===== config.mk =====
export PLATFORM = asap7
export DESIGN_NAME = tdm_mux_4to1
export DESIGN_NICKNAME = d
export VERILOG_FILES = /design/src/rtl/tdm_mux_4to1.sv
export SDC_FILE = /design/constraint.sdc
export NUM_CORES = 1
export LEC_CHECK = 0
export BUFFER_PORTS_ARGS = -buffer_cell BUFx3_ASAP7_75t_R
export CAP_MARGIN = 20
export CELL_PAD_IN_SITES_DETAIL_PLACEMENT = 1
export CELL_PAD_IN_SITES_GLOBAL_PLACEMENT = 2
export CORE_UTILIZATION = 32
export CORNER = TC
export CTS_CLUSTER_DIAMETER = 40
export CTS_CLUSTER_SIZE = 8
export DETAILED_ROUTE_END_ITERATION = 10
export PLACE_DENSITY_LB_ADDON = 0.1
export SLEW_MARGIN = 20
export SYNTH_ARGS = -nofsm -noshare
export SYNTH_HDL_FRONTEND = slang
export SYNTH_SLANG_ARGS = --single-unit

===== constraint.sdc =====
# times in ps, capacitances in fF
create_clock -name clk -period 360 [get_ports clk]
set_input_delay 18 -clock clk [delete_from_list [all_inputs] [get_ports clk]]
set_output_delay 18 -clock clk [all_outputs]
set_load 5 [all_outputs]

===== src/rtl/tdm_mux_4to1.sv =====
`default_nettype none
// ============================================================================
// Module   : tdm_mux_4to1
// Purpose  : Four-channel time-division multiplexer. Each channel offers
//            beats over a valid/ready handshake; a round-robin arbiter with
//            burst locking picks one channel per cycle and forwards its beat
//            into a single registered output stage. Every output beat carries
//            a 2-bit select code {A,B} so the far-end 1x4 demux can route it
//            back to output Dn.
// Ports    : clk        rising-edge clock
//            rst        asynchronous active-high reset
//            in_valid   [3:0]        per-channel beat present
//            in_data    [4*WIDTH-1:0] channel n beat at [n*WIDTH +: WIDTH]
//            in_ready   [3:0]        per-channel beat accepted this cycle
//            out_valid  output register holds a beat
//            out_data   [WIDTH-1:0]  beat payload
//            out_sel    [1:0]        source channel code {A,B}
//            out_ready  downstream accepts the held beat this cycle
// Params   : WIDTH  data bits per beat
//            BURST  max consecutive beats granted to one channel (1..16)
// Revision : 1.0 - initial release
// ============================================================================
module tdm_mux_4to1 #(
  parameter int WIDTH = 8,
  parameter int BURST = 4
) (
  input  logic               clk,
  input  logic               rst,
  input  logic [3:0]         in_valid,
  input  logic [4*WIDTH-1:0] in_data,
  output logic [3:0]         in_ready,
  output logic               out_valid,
  output logic [WIDTH-1:0]   out_data,
  output logic [1:0]         out_sel,
  input  logic               out_ready
);

  typedef enum logic [0:0] {
    IDLE = 1'b0,
    LOCK = 1'b1
  } state_t;

  localparam logic [4:0] BURST_CNT = 5'(BURST);

  // --------------------------------------------------------------------------
  // State and output registers
  // --------------------------------------------------------------------------
  state_t             state_q,     state_d;
  logic [1:0]         last_q,      last_d;
  logic [4:0]         cnt_q,       cnt_d;
  logic               out_valid_q, out_valid_d;
  logic [WIDTH-1:0]   out_data_q,  out_data_d;
  logic [1:0]         out_sel_q,   out_sel_d;

  // --------------------------------------------------------------------------
  // Combinational arbitration signals
  // --------------------------------------------------------------------------
  logic               load;
  logic               found;
  logic [1:0]         chosen;
  logic               xfer;
  logic [2:0]         rr_result;
  logic [WIDTH-1:0]   sel_data;

  // Round-robin search starting one past the previous owner. The loop walks
  // offsets from farthest to nearest so the nearest requester wins; offset 4
  // wraps to the previous owner itself, which therefore has lowest priority.
  function automatic logic [2:0] rr_pick(input logic [3:0] req,
                                         input logic [1:0] prev);
    logic [2:0] res;
    logic [1:0] idx;
    res = 3'b000;
    idx = 2'd0;
    for (int i = 4; i >= 1; i--) begin
      idx = prev + 2'(i);
      if (req[idx]) begin
        res = {1'b1, idx};
      end
    end
    return res;
  endfunction

  // The output stage may take a new beat when empty or being drained.
  assign load = ~out_valid_q | out_ready;

  always_comb begin
    rr_result = rr_pick(in_valid, last_q);
    chosen    = 2'd0;
    found     = 1'b0;
    if (state_q == LOCK) begin
      // Burst owner keeps the link only while it keeps offering beats.
      chosen = last_q;
      found  = in_valid[last_q];
    end else begin
      chosen = rr_result[1:0];
      found  = rr_result[2];
    end
  end

  // rst is included so no channel sees a handshake while the block is
  // held in reset (the cleared output stage would otherwise look loadable).
  assign xfer     = load & found & ~rst;
  assign sel_data = in_data[chosen*WIDTH +: WIDTH];

  generate
    for (genvar n = 0; n < 4; n++) begin : g_ready
      assign in_ready[n] = xfer & (chosen == 2'(n));
    end
  endgenerate

  // --------------------------------------------------------------------------
  // Next-state and output-register logic
  // --------------------------------------------------------------------------
  always_comb begin
    state_d     = state_q;
    last_d      = last_q;
    cnt_d       = cnt_q;
    out_valid_d = out_valid_q;
    out_data_d  = out_data_q;
    out_sel_d   = out_sel_q;

    if (load) begin
      if (xfer) begin
        out_valid_d = 1'b1;
        out_data_d  = sel_data;
        out_sel_d   = chosen;
      end else begin
        // Held beat (if any) is consumed and nothing replaces it.
        out_valid_d = 1'b0;
      end

      unique case (state_q)
        IDLE: begin
          if (xfer) begin
            last_d  = chosen;
            cnt_d   = 5'd1;
            state_d = (BURST > 1) ? LOCK : IDLE;
          end
        end
        LOCK: begin
          if (xfer) begin
            cnt_d = cnt_q + 5'd1;
            if ((cnt_q + 5'd1) == BURST_CNT) begin
              state_d = IDLE;
            end
          end else begin
            // Owner went quiet: release the lock. This costs one bubble
            // and arbitration resumes one past the owner next cycle.
            cnt_d   = 5'd0;
            state_d = IDLE;
          end
        end
        default: begin
          state_d = IDLE;
        end
      endcase
    end
  end

  always_ff @(posedge clk or posedge rst) begin
    if (rst) begin
      state_q     <= IDLE;
      last_q      <= 2'd3;  // so the first search after reset starts at ch0
      cnt_q       <= 5'd0;
      out_valid_q <= 1'b0;
      out_data_q  <= '0;
      out_sel_q   <= 2'd0;
    end else begin
      state_q     <= state_d;
      last_q      <= last_d;
      cnt_q       <= cnt_d;
      out_valid_q <= out_valid_d;
      out_data_q  <= out_data_d;
      out_sel_q   <= out_sel_d;
    end
  end

  assign out_valid = out_valid_q;
  assign out_data  = out_data_q;
  assign out_sel   = out_sel_q;

endmodule
`default_nettype wire


==> run_results.csv, run 1 <==
group,metric,value,unit
setup_path,cp_top_family,"simple AND/OR/NAND/NOR gates",
sta,skew,4.101,ps
sta,post-route-min-period,350.8,ps
drt,first_pass_iters,3,
global_route,grt_overflow,0,
sta,setup_tns,0,ps
clock_tree,cts_buffers,3,
setup_path,ff2ff_setup_slack,12,ps
placement,dpl.hpwl,417.6,um
final_layout,antenna_cells,0,
sta,rsz0062_at_grt,"yes",
setup_path,path_class,"reg2out",
worst_hold_path,min_path_cells,3,
placement,dp_worst_setup_slack,6.397,ps
setup_path,ff2ff_path_depth,11,
final_layout,final_common_cell,"BUFx3",
drt,routed-via-count,1891,
setup_path,critPathLaunchType,"flip-flop",
drt,drt_wl_total,583,um
synthesis,synth-compound-area-share,0.2772,
outcome,status,"complete, no violations",
sta,tightest_slew,67.69,ps
sta,hold_viol_final,0,
worst_hold_path,hold_end,"out_data[4]$_DFFE_PP0P_",
floorplan,die-area,101.1,sq um
power_and_ir_drop,finalPower,0.6086,mW
setup_path,cp_slowest_cell,"DFFASRHQNx1",
setup_path,r2r-start,"last_q[1]$_DFFE_PP1P_",
synthesis,seq_area_frac_synth,0.3467,
synthesis,synth_xor_area_frac,0.01544,
synthesis,synth_area_leader_cell,"DFFASRHQNx1",
final_layout,layout_common_cells,"BUFx3, INVx1, AND3x1, DFFASRHQNx1, TIEHIx1",
global_route,grt_pass1_vias,1871,
final_layout,stdcell_count,314,
setup_path,slowest_delay,84,ps
run,maxCapViolations,0,
synthesis,synth_seq_cells,19,
placement,dp.cells,283,
global_route,grt_pass1_wl,885,um
clock_tree,cts.clk_slew.worst_paths,36,ps
final_layout,layout.nets,296,
floorplan,io_pins,54,
setup_path,worstPathCellList,"BUFx3, OR3x1, OA31x2, AND2x4, OAI21x1, NAND2x2, AND3x1, BUFx3",
synthesis,synth-simple-area-share,0.2596,
clock_tree,cts.path.max_buffers,2,
floorplan,start_util,0.3320,
setup_path,crit_top_cell,"BUFx3",
sta,maxSlewHeadroom,0.7885,
power_and_ir_drop,leakagePower,23.21,nW
sta,fin_ws,9.180,ps
clock_tree,numClockSinks,19,
floorplan,core_area,62.58,sq um
synthesis,avgSynthCellArea,0.1299,sq um
drt,wire_per_inst,1.857,um
setup_path,end_kind,"output pin",
clock_tree,clk_latency,47,ps
floorplan,die_w,10.06,um
sta,setup_viol,0,
placement,port_buffers,53,
drt,drc,0,
clock_tree,tritoncts,"built",
synthesis,synth_area,20.78,sq um
global_route,grt_max_degree,20,
floorplan,die-height,10.06,um
final_layout,drive_gt1_frac,0.5352,
final_layout,syn2layout_area_growth,46.11,%
synthesis,synth_area_leaders,"DFFASRHQNx1, AND3x1, AO221x1",
synthesis,yosys_warnings,1,
placement,place.gp.congestion,0.5403,
setup_path,arrival,333,ps
synthesis,synthCells,160,
global_route,grtUsageTotal,0.06947,
setup_path,crit_fanout,8,
synthesis,netlist.area_leader.share,0.3467,
power_and_ir_drop,peakVddDrop,3.723,mV
synthesis,synth_comb_area_leader,"compound AO/OA/AOI/OAI gates",
drt,via_per_inst,6.022,
floorplan,fp-row-count,29,
clock_tree,cts_max_level,1,
setup_path,required,342,ps
power_and_ir_drop,power_density,20050,nW/um^2
synthesis,yosysUniqueCellTypes,30,
setup_path,critPathBufInv,2,
clock_tree,root_buffer,"BUFx2",
sta,fin_hold_ws,9.402,ps
worst_hold_path,worst_hold_startpoint,"in_data[28]",
drt,drt_iter0_drc,28,
final_layout,nFillCells,463,
synthesis,synth_fa_ha_area_frac,0,
sta,slew_viol_final,0,
setup_path,r2r_end,"out_sel[1]$_DFFE_PP0P_",
sta,period_share,0.9745,
worst_hold_path,worstHoldPathType,"in2reg",
drt,final_antenna_net_count,0,
sta,fmax,2.850,GHz
==> metrics by stage <==
stage	utilization	cell area, sq um
2_1_floorplan	-	21.56
3_3_place_gp	0.4348	27.21
3_5_place_dp	0.4348	27.21
4_1_cts	0.4651	29.10
5_1_grt	0.4851	30.36
6_report	0.4851	30.36
==> report_power, final <==
part	leakage [nW]	internal (mW)	switching, mW	total [mW]
Clock	0.512	0.0202	0.0210	0.0412
Combinational	19.4	0.237	0.211	0.448
Sequential	3.33	0.101	0.0182	0.119
Total	23.2	0.358	0.250	0.609
==> sequential cells by signal, summed over array words and instances (netlist names) <==
register and count:
out_data 8, state_q 1, last_q 2, out_valid 1, cnt_q 5, out_sel 2
==> worst max path at each step <==
stage / from / endpoint / slack, ps / cells after the start
6_report: last_q[1]$_DFFE_PP1P_ / in_ready[1] / 9 / 8
5_1_grt: last_q[1]$_DFFE_PP1P_ / in_ready[1] / -7 / 8
4_1_cts: last_q[1]$_DFFE_PP1P_ / in_ready[2] / 4 / 7
3_5_place_dp: last_q[0]$_DFFE_PP1P_ / cnt_q[3]$_DFFE_PP0P_ / 6 / 7
3_3_place_gp: last_q[0]$_DFFE_PP1P_ / cnt_q[3]$_DFFE_PP0P_ / 11 / 7
2_1_floorplan: last_q[0]$_DFFE_PP1P_ / in_ready[0] / 73 / 8
==> logic make-up after synthesis <==
logic type      after synthesis
compound gates               45
buf+inv                      33
flops                        19
other cells                   1
xor+xnor                      2
simple gates                 60
==> layout make-up <==
class | instances | area [sq um] | area share
clock buffer | 4 | 0.4228 | 0.01393
inverter | 23 | 1.021 | 0.03362
multi-input combinational | 108 | 11.84 | 0.3900
sequential | 19 | 7.203 | 0.2373
tap | 58 | 1.691 | 0.05572
tie | 19 | 0.8311 | 0.02738
timing repair buffer | 83 | 7.348 | 0.2421
==> tightest hold or removal path: stages <==
cell	delay (ps)
BUFx3	13
AO221x1	22
OA22x2	24
==> metal layers <==
layer	vias up	track usage	wire, um
M5	0	0.02282	24
M3	100	0.1499	295
M7	-	0	0
M4	29	0.01987	43
M1	736	-	-
M2	1026	0.1435	219
M6	0	0	0
==> cell usage after synthesis, drive strengths merged <==
| cell | number |
|---|---|
| NAND2 | 9 |
| AO21 | 5 |
| AOI211 | 1 |
| AO32 | 4 |
| XOR2 | 1 |
| AO221 | 10 |
| INV | 23 |
| OA21 | 9 |
| XNOR2 | 1 |
| NOR2 | 7 |
| TIEHI | 1 |
| OA22 | 9 |
| AND2 | 7 |
| AND3 | 19 |
| OA31 | 1 |
| OR2 | 13 |
| OAI21 | 1 |
| OR3 | 4 |
| OA222 | 1 |
| OA211 | 2 |
| OR5 | 1 |
| AO22 | 1 |
| DFFASRHQN | 19 |
| AOI21 | 1 |
| BUF | 10 |
==> what timing repair did <==
action,CTS,global route
endpoints found under the hold margin,18,0
cloned,1,0
resized for setup,3,3
pin swaps,3,6
endpoints found under the setup margin,4,4
setup buffers,11,13
hold buffers,2,0
Note: power is estimated with default switching activity, not from simulation.
==> run 2, diff against run 1 <==
==> constraint.sdc (replaced) <==
# times in ps, capacitances in fF
create_clock -name clk -period 365 [get_ports clk]
set_input_delay 18.25 -clock clk [delete_from_list [all_inputs] [get_ports clk]]
set_output_delay 18.25 -clock clk [all_outputs]
set_load 5 [all_outputs]
==> run 2 against run 1 <==
  * Hold slack lost 6.8 ps
  * Flip-flop and latch count is the same
  * Die area is the same
  * Non-clock buffer count shrank 11
  * Cell count shrank 3.5%
  * Count of clock-buffer cells in the layout is the same
  * Core utilization shrank 1.5 points
  * Combinational power shrank 8.7%
  * Total power shrank 6.7%
  * Setup slack gained 3.4 ps
  * Sequential power is essentially flat
  * Critical path type unchanged
  * Critical endpoint is now in_ready[3]
==> run_results.csv, run 2 (synthesis gave the netlist of run 1 again) <==
group,metric,value,unit
final_layout,multi_input_area,11.72,sq um
clock_tree,clk_latency,48,ps
floorplan,fp-row-count,29,
drt,drt_wl_total,561,um
placement,dpl.hpwl,418.2,um
placement,place.gp.congestion,0.5089,
clock_tree,numClockSinks,19,
global_route,grt_overflow,0,
setup_path,critPathLaunchType,"flip-flop",
sta,fmax,2.837,GHz
clock_tree,root_buffer,"BUFx2",
drt,dr_wl_m3,283,um
global_route,grt_pass1_wl,864,um
global_route,grt_max_degree,22,
floorplan,core_area,62.58,sq um
sta,period_share,0.9656,
setup_path,end_kind,"output pin",
drt,drt_iter0_drc,60,
setup_path,slowest_delay,83,ps
floorplan,start_util,0.3320,
setup_path,cp_slowest_cell,"DFFASRHQNx1",
drt,final_antenna_net_count,0,
final_layout,syn2layout_area_growth,41.55,%
drt,m4_length,45,um
floorplan,io_pins,54,
final_layout,antenna_cells,0,
drt,drt-m2-wl,209,um
sta,tightest_slew,80.67,ps
setup_path,crit_fanout,6,
global_route,grt_pass1_vias,1874,
power_and_ir_drop,finalPower,0.5677,mW
setup_path,path_class,"reg2out",
final_layout,final_util,0.4699,
floorplan,die-area,101.1,sq um
sta,setup_viol,0,
sta,rsz0062_at_grt,"yes",
final_layout,layout_common_cells,"BUFx3, INVx1, AND3x1, DFFASRHQNx1, TIEHIx1",
power_and_ir_drop,peakVddDrop,3.875,mV
clock_tree,cts_buffers,3,
setup_path,worstPathCellList,"BUFx3, OR3x1, OA31x2, AND2x4, OAI21x1, NAND2x1, BUFx6f, AND2x2, BUFx6f",
outcome,status,"complete, no violations",
sta,skew,4.282,ps
drt,routed-via-count,1820,
setup_path,crit_top_cell,"BUFx6f",
sta,maxSlewHeadroom,0.7479,
sta,slew_viol_final,0,
final_layout,final-seq-area,7.203,sq um
drt,drc,0,
drt,wire_per_inst,1.851,um
clock_tree,cts_max_level,1,
sta,hold_viol_final,0,
clock_tree,cts.path.max_buffers,2,
final_layout,layout.nets,285,
drt,via_per_inst,6.007,
final_layout,largest_reg_flops,8,
setup_path,required,347,ps
setup_path,arrival,334,ps
placement,port_buffers,53,
power_and_ir_drop,power_density,19300,nW/um^2
sta,fin_hold_ws,2.615,ps
setup_path,ff2ff_setup_slack,24,ps
drt,first_pass_iters,4,
final_layout,nFillCells,455,
worst_hold_path,worstHoldPathType,"in2reg",
sta,post-route-min-period,352.4,ps
final_layout,final_common_cell,"BUFx3",
final_layout,drive_gt1_frac,0.5102,
clock_tree,tritoncts,"built",
power_and_ir_drop,leakagePower,22.23,nW
run,maxCapViolations,0,
floorplan,die-height,10.06,um
floorplan,die_w,10.06,um
clock_tree,cts.clk_slew.worst_paths,37,ps
sta,setup_tns,0,ps
global_route,grtUsageTotal,0.06733,
run 2: changes by cell type in the layout (fill, tap and decap cells not counted):
cell,change
BUFx6f,+2
NOR2x2,-1
NOR2x1,+1
BUFx3,-13
INVx2,+1
NAND2x1,+1
NAND2x2,-1
INVx1,-1
run 2: layout make-up:
class,instances,area share
inverters,23,0.03520
tie cells,19,0.02826
multi-input cells,108,0.3986
flip-flops and latches,19,0.2449
clock buffers,4,0.01438
repair buffers,72,0.2211
well taps,58,0.05751
run 2: worst paths after layout:
check,startpoint,endpoint,depth (start not counted)
setup / recovery,last_q[1]$_DFFE_PP1P_,in_ready[3],9
max in group asynchronous,rst,last_q[1]$_DFFE_PP1P_,4
hold reg to reg,out_sel[1]$_DFFE_PP0P_,out_sel[1]$_DFFE_PP0P_,2
min in group asynchronous,rst,out_valid$_DFFE_PP0P_,4
hold / removal,out_ready,out_valid$_DFFE_PP0P_,3
setup reg to reg,last_q[1]$_DFFE_PP1P_,cnt_q[1]$_DFFE_PP0P_,9
run 2: critical path, delay by kind of cell (launching register included):
kind	cells	cell delay [ps]
buf+inv	3	72
simple gates	4	92
flops	1	83
compound gates	2	38
run 2: power by group:
part           internal [mW]  switching, mW  total (mW)
Sequential            0.0997         0.0189       0.119
Clock                 0.0200         0.0205      0.0405
Combinational          0.210          0.198       0.409
Total                  0.330          0.238       0.568
run 2: what timing repair did:
item,4_1_cts,5_1_grt
pin swaps,0,5
hold endpoints to repair,17,0
cloned,1,1
setup buffers,6,8
setup endpoints to repair,4,4
hold buffers,1,0
resized for setup,1,6
run 2: metrics by stage:
stage               cells  cell area [sq um]  setup slack [ps]
global placement      282              27.18             29.05
global route          303              29.41           -0.9033
detailed placement    282              27.18             22.77
finish                303              29.41             12.57
CTS                   294              28.31            0.2435
floorplan             178              21.56             77.92
run 2: metal layers:
metal	share of wire	track usage
M7	0	0
M6	0	0
M5	0.039	0.02240
M4	0.080	0.01663
M3	0.50	0.1471
M2	0.37	0.1392
==> run 3, diff against run 2 <==
--- a/config.mk
+++ b/config.mk
@@ -5,11 +5,12 @@
 export SDC_FILE = /design/constraint.sdc
 export NUM_CORES = 1
 export LEC_CHECK = 0
+export ABC_AREA = 1
 export BUFFER_PORTS_ARGS = -buffer_cell BUFx3_ASAP7_75t_R
 export CAP_MARGIN = 20
 export CELL_PAD_IN_SITES_DETAIL_PLACEMENT = 1
 export CELL_PAD_IN_SITES_GLOBAL_PLACEMENT = 2
-export CORE_UTILIZATION = 32
+export CORE_UTILIZATION = 34
 export CORNER = TC
 export CTS_CLUSTER_DIAMETER = 40
 export CTS_CLUSTER_SIZE = 8
==> run 3 against run 2 <==
  * Global-route usage increased by 0.28 points
  * Area after synthesis up 28%
  * Highest routed layer unchanged
  * Sequential share of layout area is 5.8 points lower
  * Non-clock buffer count up 33
  * Setup slack got worse by 22 ps
  * The flow now finishes with violations (negative hold slack, negative setup slack)
==> run_results.csv, run 3 <==
group,metric,value,unit
sta,maxSlewHeadroom,0.4396,
synthesis,synth_area_leader_cell,"DFFASRHQNx1",
drt,drt_wl_total,654,um
sta,fmax,2.671,GHz
floorplan,die-height,10.84,um
synthesis,synthCells,210,
floorplan,start_util,0.3491,
setup_path,critPathBufInv,3,
sta,rsz0062_at_grt,"yes",
setup_path,cp_slowest_cell,"DFFASRHQNx1",
final_layout,layout_common_cells,"BUFx3, AOI21x1, OAI21x1",
synthesis,synth_common_cells,"AOI21x1, INVx1, NOR2x1, OAI21x1, DFFASRHQNx1",
synthesis,synth_area_leaders,"DFFASRHQNx1, AOI21x1, OAI21x1",
setup_path,slowest_delay,66,ps
clock_tree,cts.path.max_buffers,2,
run,maxCapViolations,0,
sta,skew,5.110,ps
setup_path,crit_fanout,7,
outcome,status,"complete, but fails checks",
synthesis,synth-compound-area-share,0.3125,
setup_path,arrival,356,ps
clock_tree,cts.clk_slew.worst_paths,39,ps
drt,drt_iter0_drc,55,
final_layout,antenna_cells,0,
synthesis,synth_area,26.55,sq um
synthesis,yosys_warnings,1,
clock_tree,cts_max_level,1,
placement,place.gp.congestion,0.5133,
synthesis,synthFlopType,"DFFASRHQNx1",
global_route,grt_overflow,0,
sta,post-route-min-period,374.4,ps
drt,drc,0,
worst_hold_path,worstHoldPathType,"in2reg",
setup_path,required,347,ps
drt,via_per_inst,5.683,
setup_path,path_class,"reg2out",
synthesis,netlist.area_leader.share,0.2713,
clock_tree,cts_buffers,3,
setup_path,worstPathCellList,"BUFx6f, XOR2x2, OAI21x1, NAND2x2, NOR2x2, OR2x2, AOI21x1, BUFx6f, NOR2x2, AND3x1, BUFx3",
drt,first_pass_iters,4,
global_route,grtUsageTotal,0.07011,
synthesis,synth_seq_cells,19,
synthesis,synth_fa_ha_area_frac,0,
drt,routed-via-count,2222,
floorplan,core_area,76.05,sq um
clock_tree,numClockSinks,19,
floorplan,io_pins,54,
floorplan,fp-row-count,32,
sta,period_share,1.026,
sta,fin_ws,-9.438,ps
final_layout,stdcell_count,391,
clock_tree,tritoncts,"built",
setup_path,critPathLaunchType,"flip-flop",
setup_path,cp_top_family,"simple AND/OR/NAND/NOR gates",
sta,setup_viol,4,
final_layout,final_common_cell,"BUFx3",
placement,port_buffers,53,
synthesis,seq_area_frac_synth,0.2713,
synthesis,yosysUniqueCellTypes,27,
outcome,violations,"negative hold slack, negative setup slack",
final_layout,final_area,38.62,sq um
global_route,grt_pass1_vias,2357,
final_layout,largest_reg_flops,8,
synthesis,synth-simple-area-share,0.2883,
synthesis,yosys.cell_count.top_type,"AOI21x1",
setup_path,ff2ff_setup_slack,1,ps
global_route,grt_pass1_wl,1091,um
synthesis,synth_xor_area_frac,0.03624,
drt,final_antenna_net_count,0,
clock_tree,root_buffer,"BUFx2",
final_layout,layout.nets,367,
synthesis,synthArstFlopShare,1.000,
synthesis,avgSynthCellArea,0.1264,sq um
placement,dp.cells,350,
global_route,grt_max_degree,20,
sta,tightest_slew,179.3,ps
setup_path,end_kind,"output pin",
clock_tree,clk_latency,49,ps
floorplan,die-area,117.4,sq um
drt,wire_per_inst,1.673,um
final_layout,syn2layout_area_growth,45.47,%
sta,fin_hold_ws,-1.149,ps
sta,hold_viol_final,3,
placement,dpl_cell_area,34.31,sq um
synthesis,synth_comb_area_leader,"compound AO/OA/AOI/OAI gates",
floorplan,die_w,10.84,um
final_layout,drive_gt1_frac,0.4220,
sta,slew_viol_final,0,
placement,dpl.hpwl,504.5,um
run 3: path summary, 6_finish.rpt:
kind | to | start | depth (start not counted)
min in group asynchronous | out_data[5]$_DFFE_PP0P_ | rst | 2
setup / recovery | in_ready[3] | last_q[0]$_DFFE_PP1P_ | 11
setup reg to reg | out_data[6]$_DFFE_PP0P_ | last_q[0]$_DFFE_PP1P_ | 14
max in group asynchronous | last_q[1]$_DFFE_PP1P_ | rst | 2
hold / removal | out_data[2]$_DFFE_PP0P_ | in_data[2] | 5
hold reg to reg | out_data[5]$_DFFE_PP0P_ | out_data[5]$_DFFE_PP0P_ | 2
run 3: cell type report:
type	count	area, sq um
fillers	567	37.43
multi-input cells	152	17.32
repair buffers	105	9.681
flip-flops and latches	19	7.203
well taps	64	1.866
inverters	28	1.298
tie cells	19	0.8311
clock buffers	4	0.4228
run 3: cell families (layout without fill, tap and decap cells):
logic type	after synthesis	after routing
buf+inv	38	137
flops	19	19
simple gates	72	72
other cells	1	19
compound gates	74	74
xor+xnor	6	6
run 3: metrics by stage:
stage,setup WS (ps),TNS [ps],utilization
detailed placement,0.7772,0,0.4511
floorplan,-4.029,-25.31,-
CTS,-14.25,-44.98,0.4941
global route,-25.82,-164.6,0.5079
finish,-9.438,-25.14,0.5079
global placement,1.525,0,0.4511
run 3: what timing repair did:
action	4_1_cts	5_1_grt
gates resized for setup	12	9
hold endpoints to repair	8	1
setup endpoints to repair	7	8
hold buffers	11	1
cloned	0	0
pin swaps	7	16
setup buffers	18	7
run 3: per-layer routing:
| metal | wire length (um) | global-route usage |
|---|---|---|
| M7 | 0 | 0 |
| M6 | 0 | 0 |
| M5 | 27 | 0.02465 |
| M4 | 29 | 0.01505 |
| M3 | 345 | 0.1533 |
| M2 | 251 | 0.1454 |
run 3: tightest hold or removal path, cell delays in order:
cell,delay [ps]
BUFx3,14
OAI21x1,7
AOI21x1,9
NOR2x1,12
AOI21x1,9
Power of run 3 is left out: the tool's default activity adds up to more than one toggle a clock period on the data nets, which glitch-free logic cannot reach.
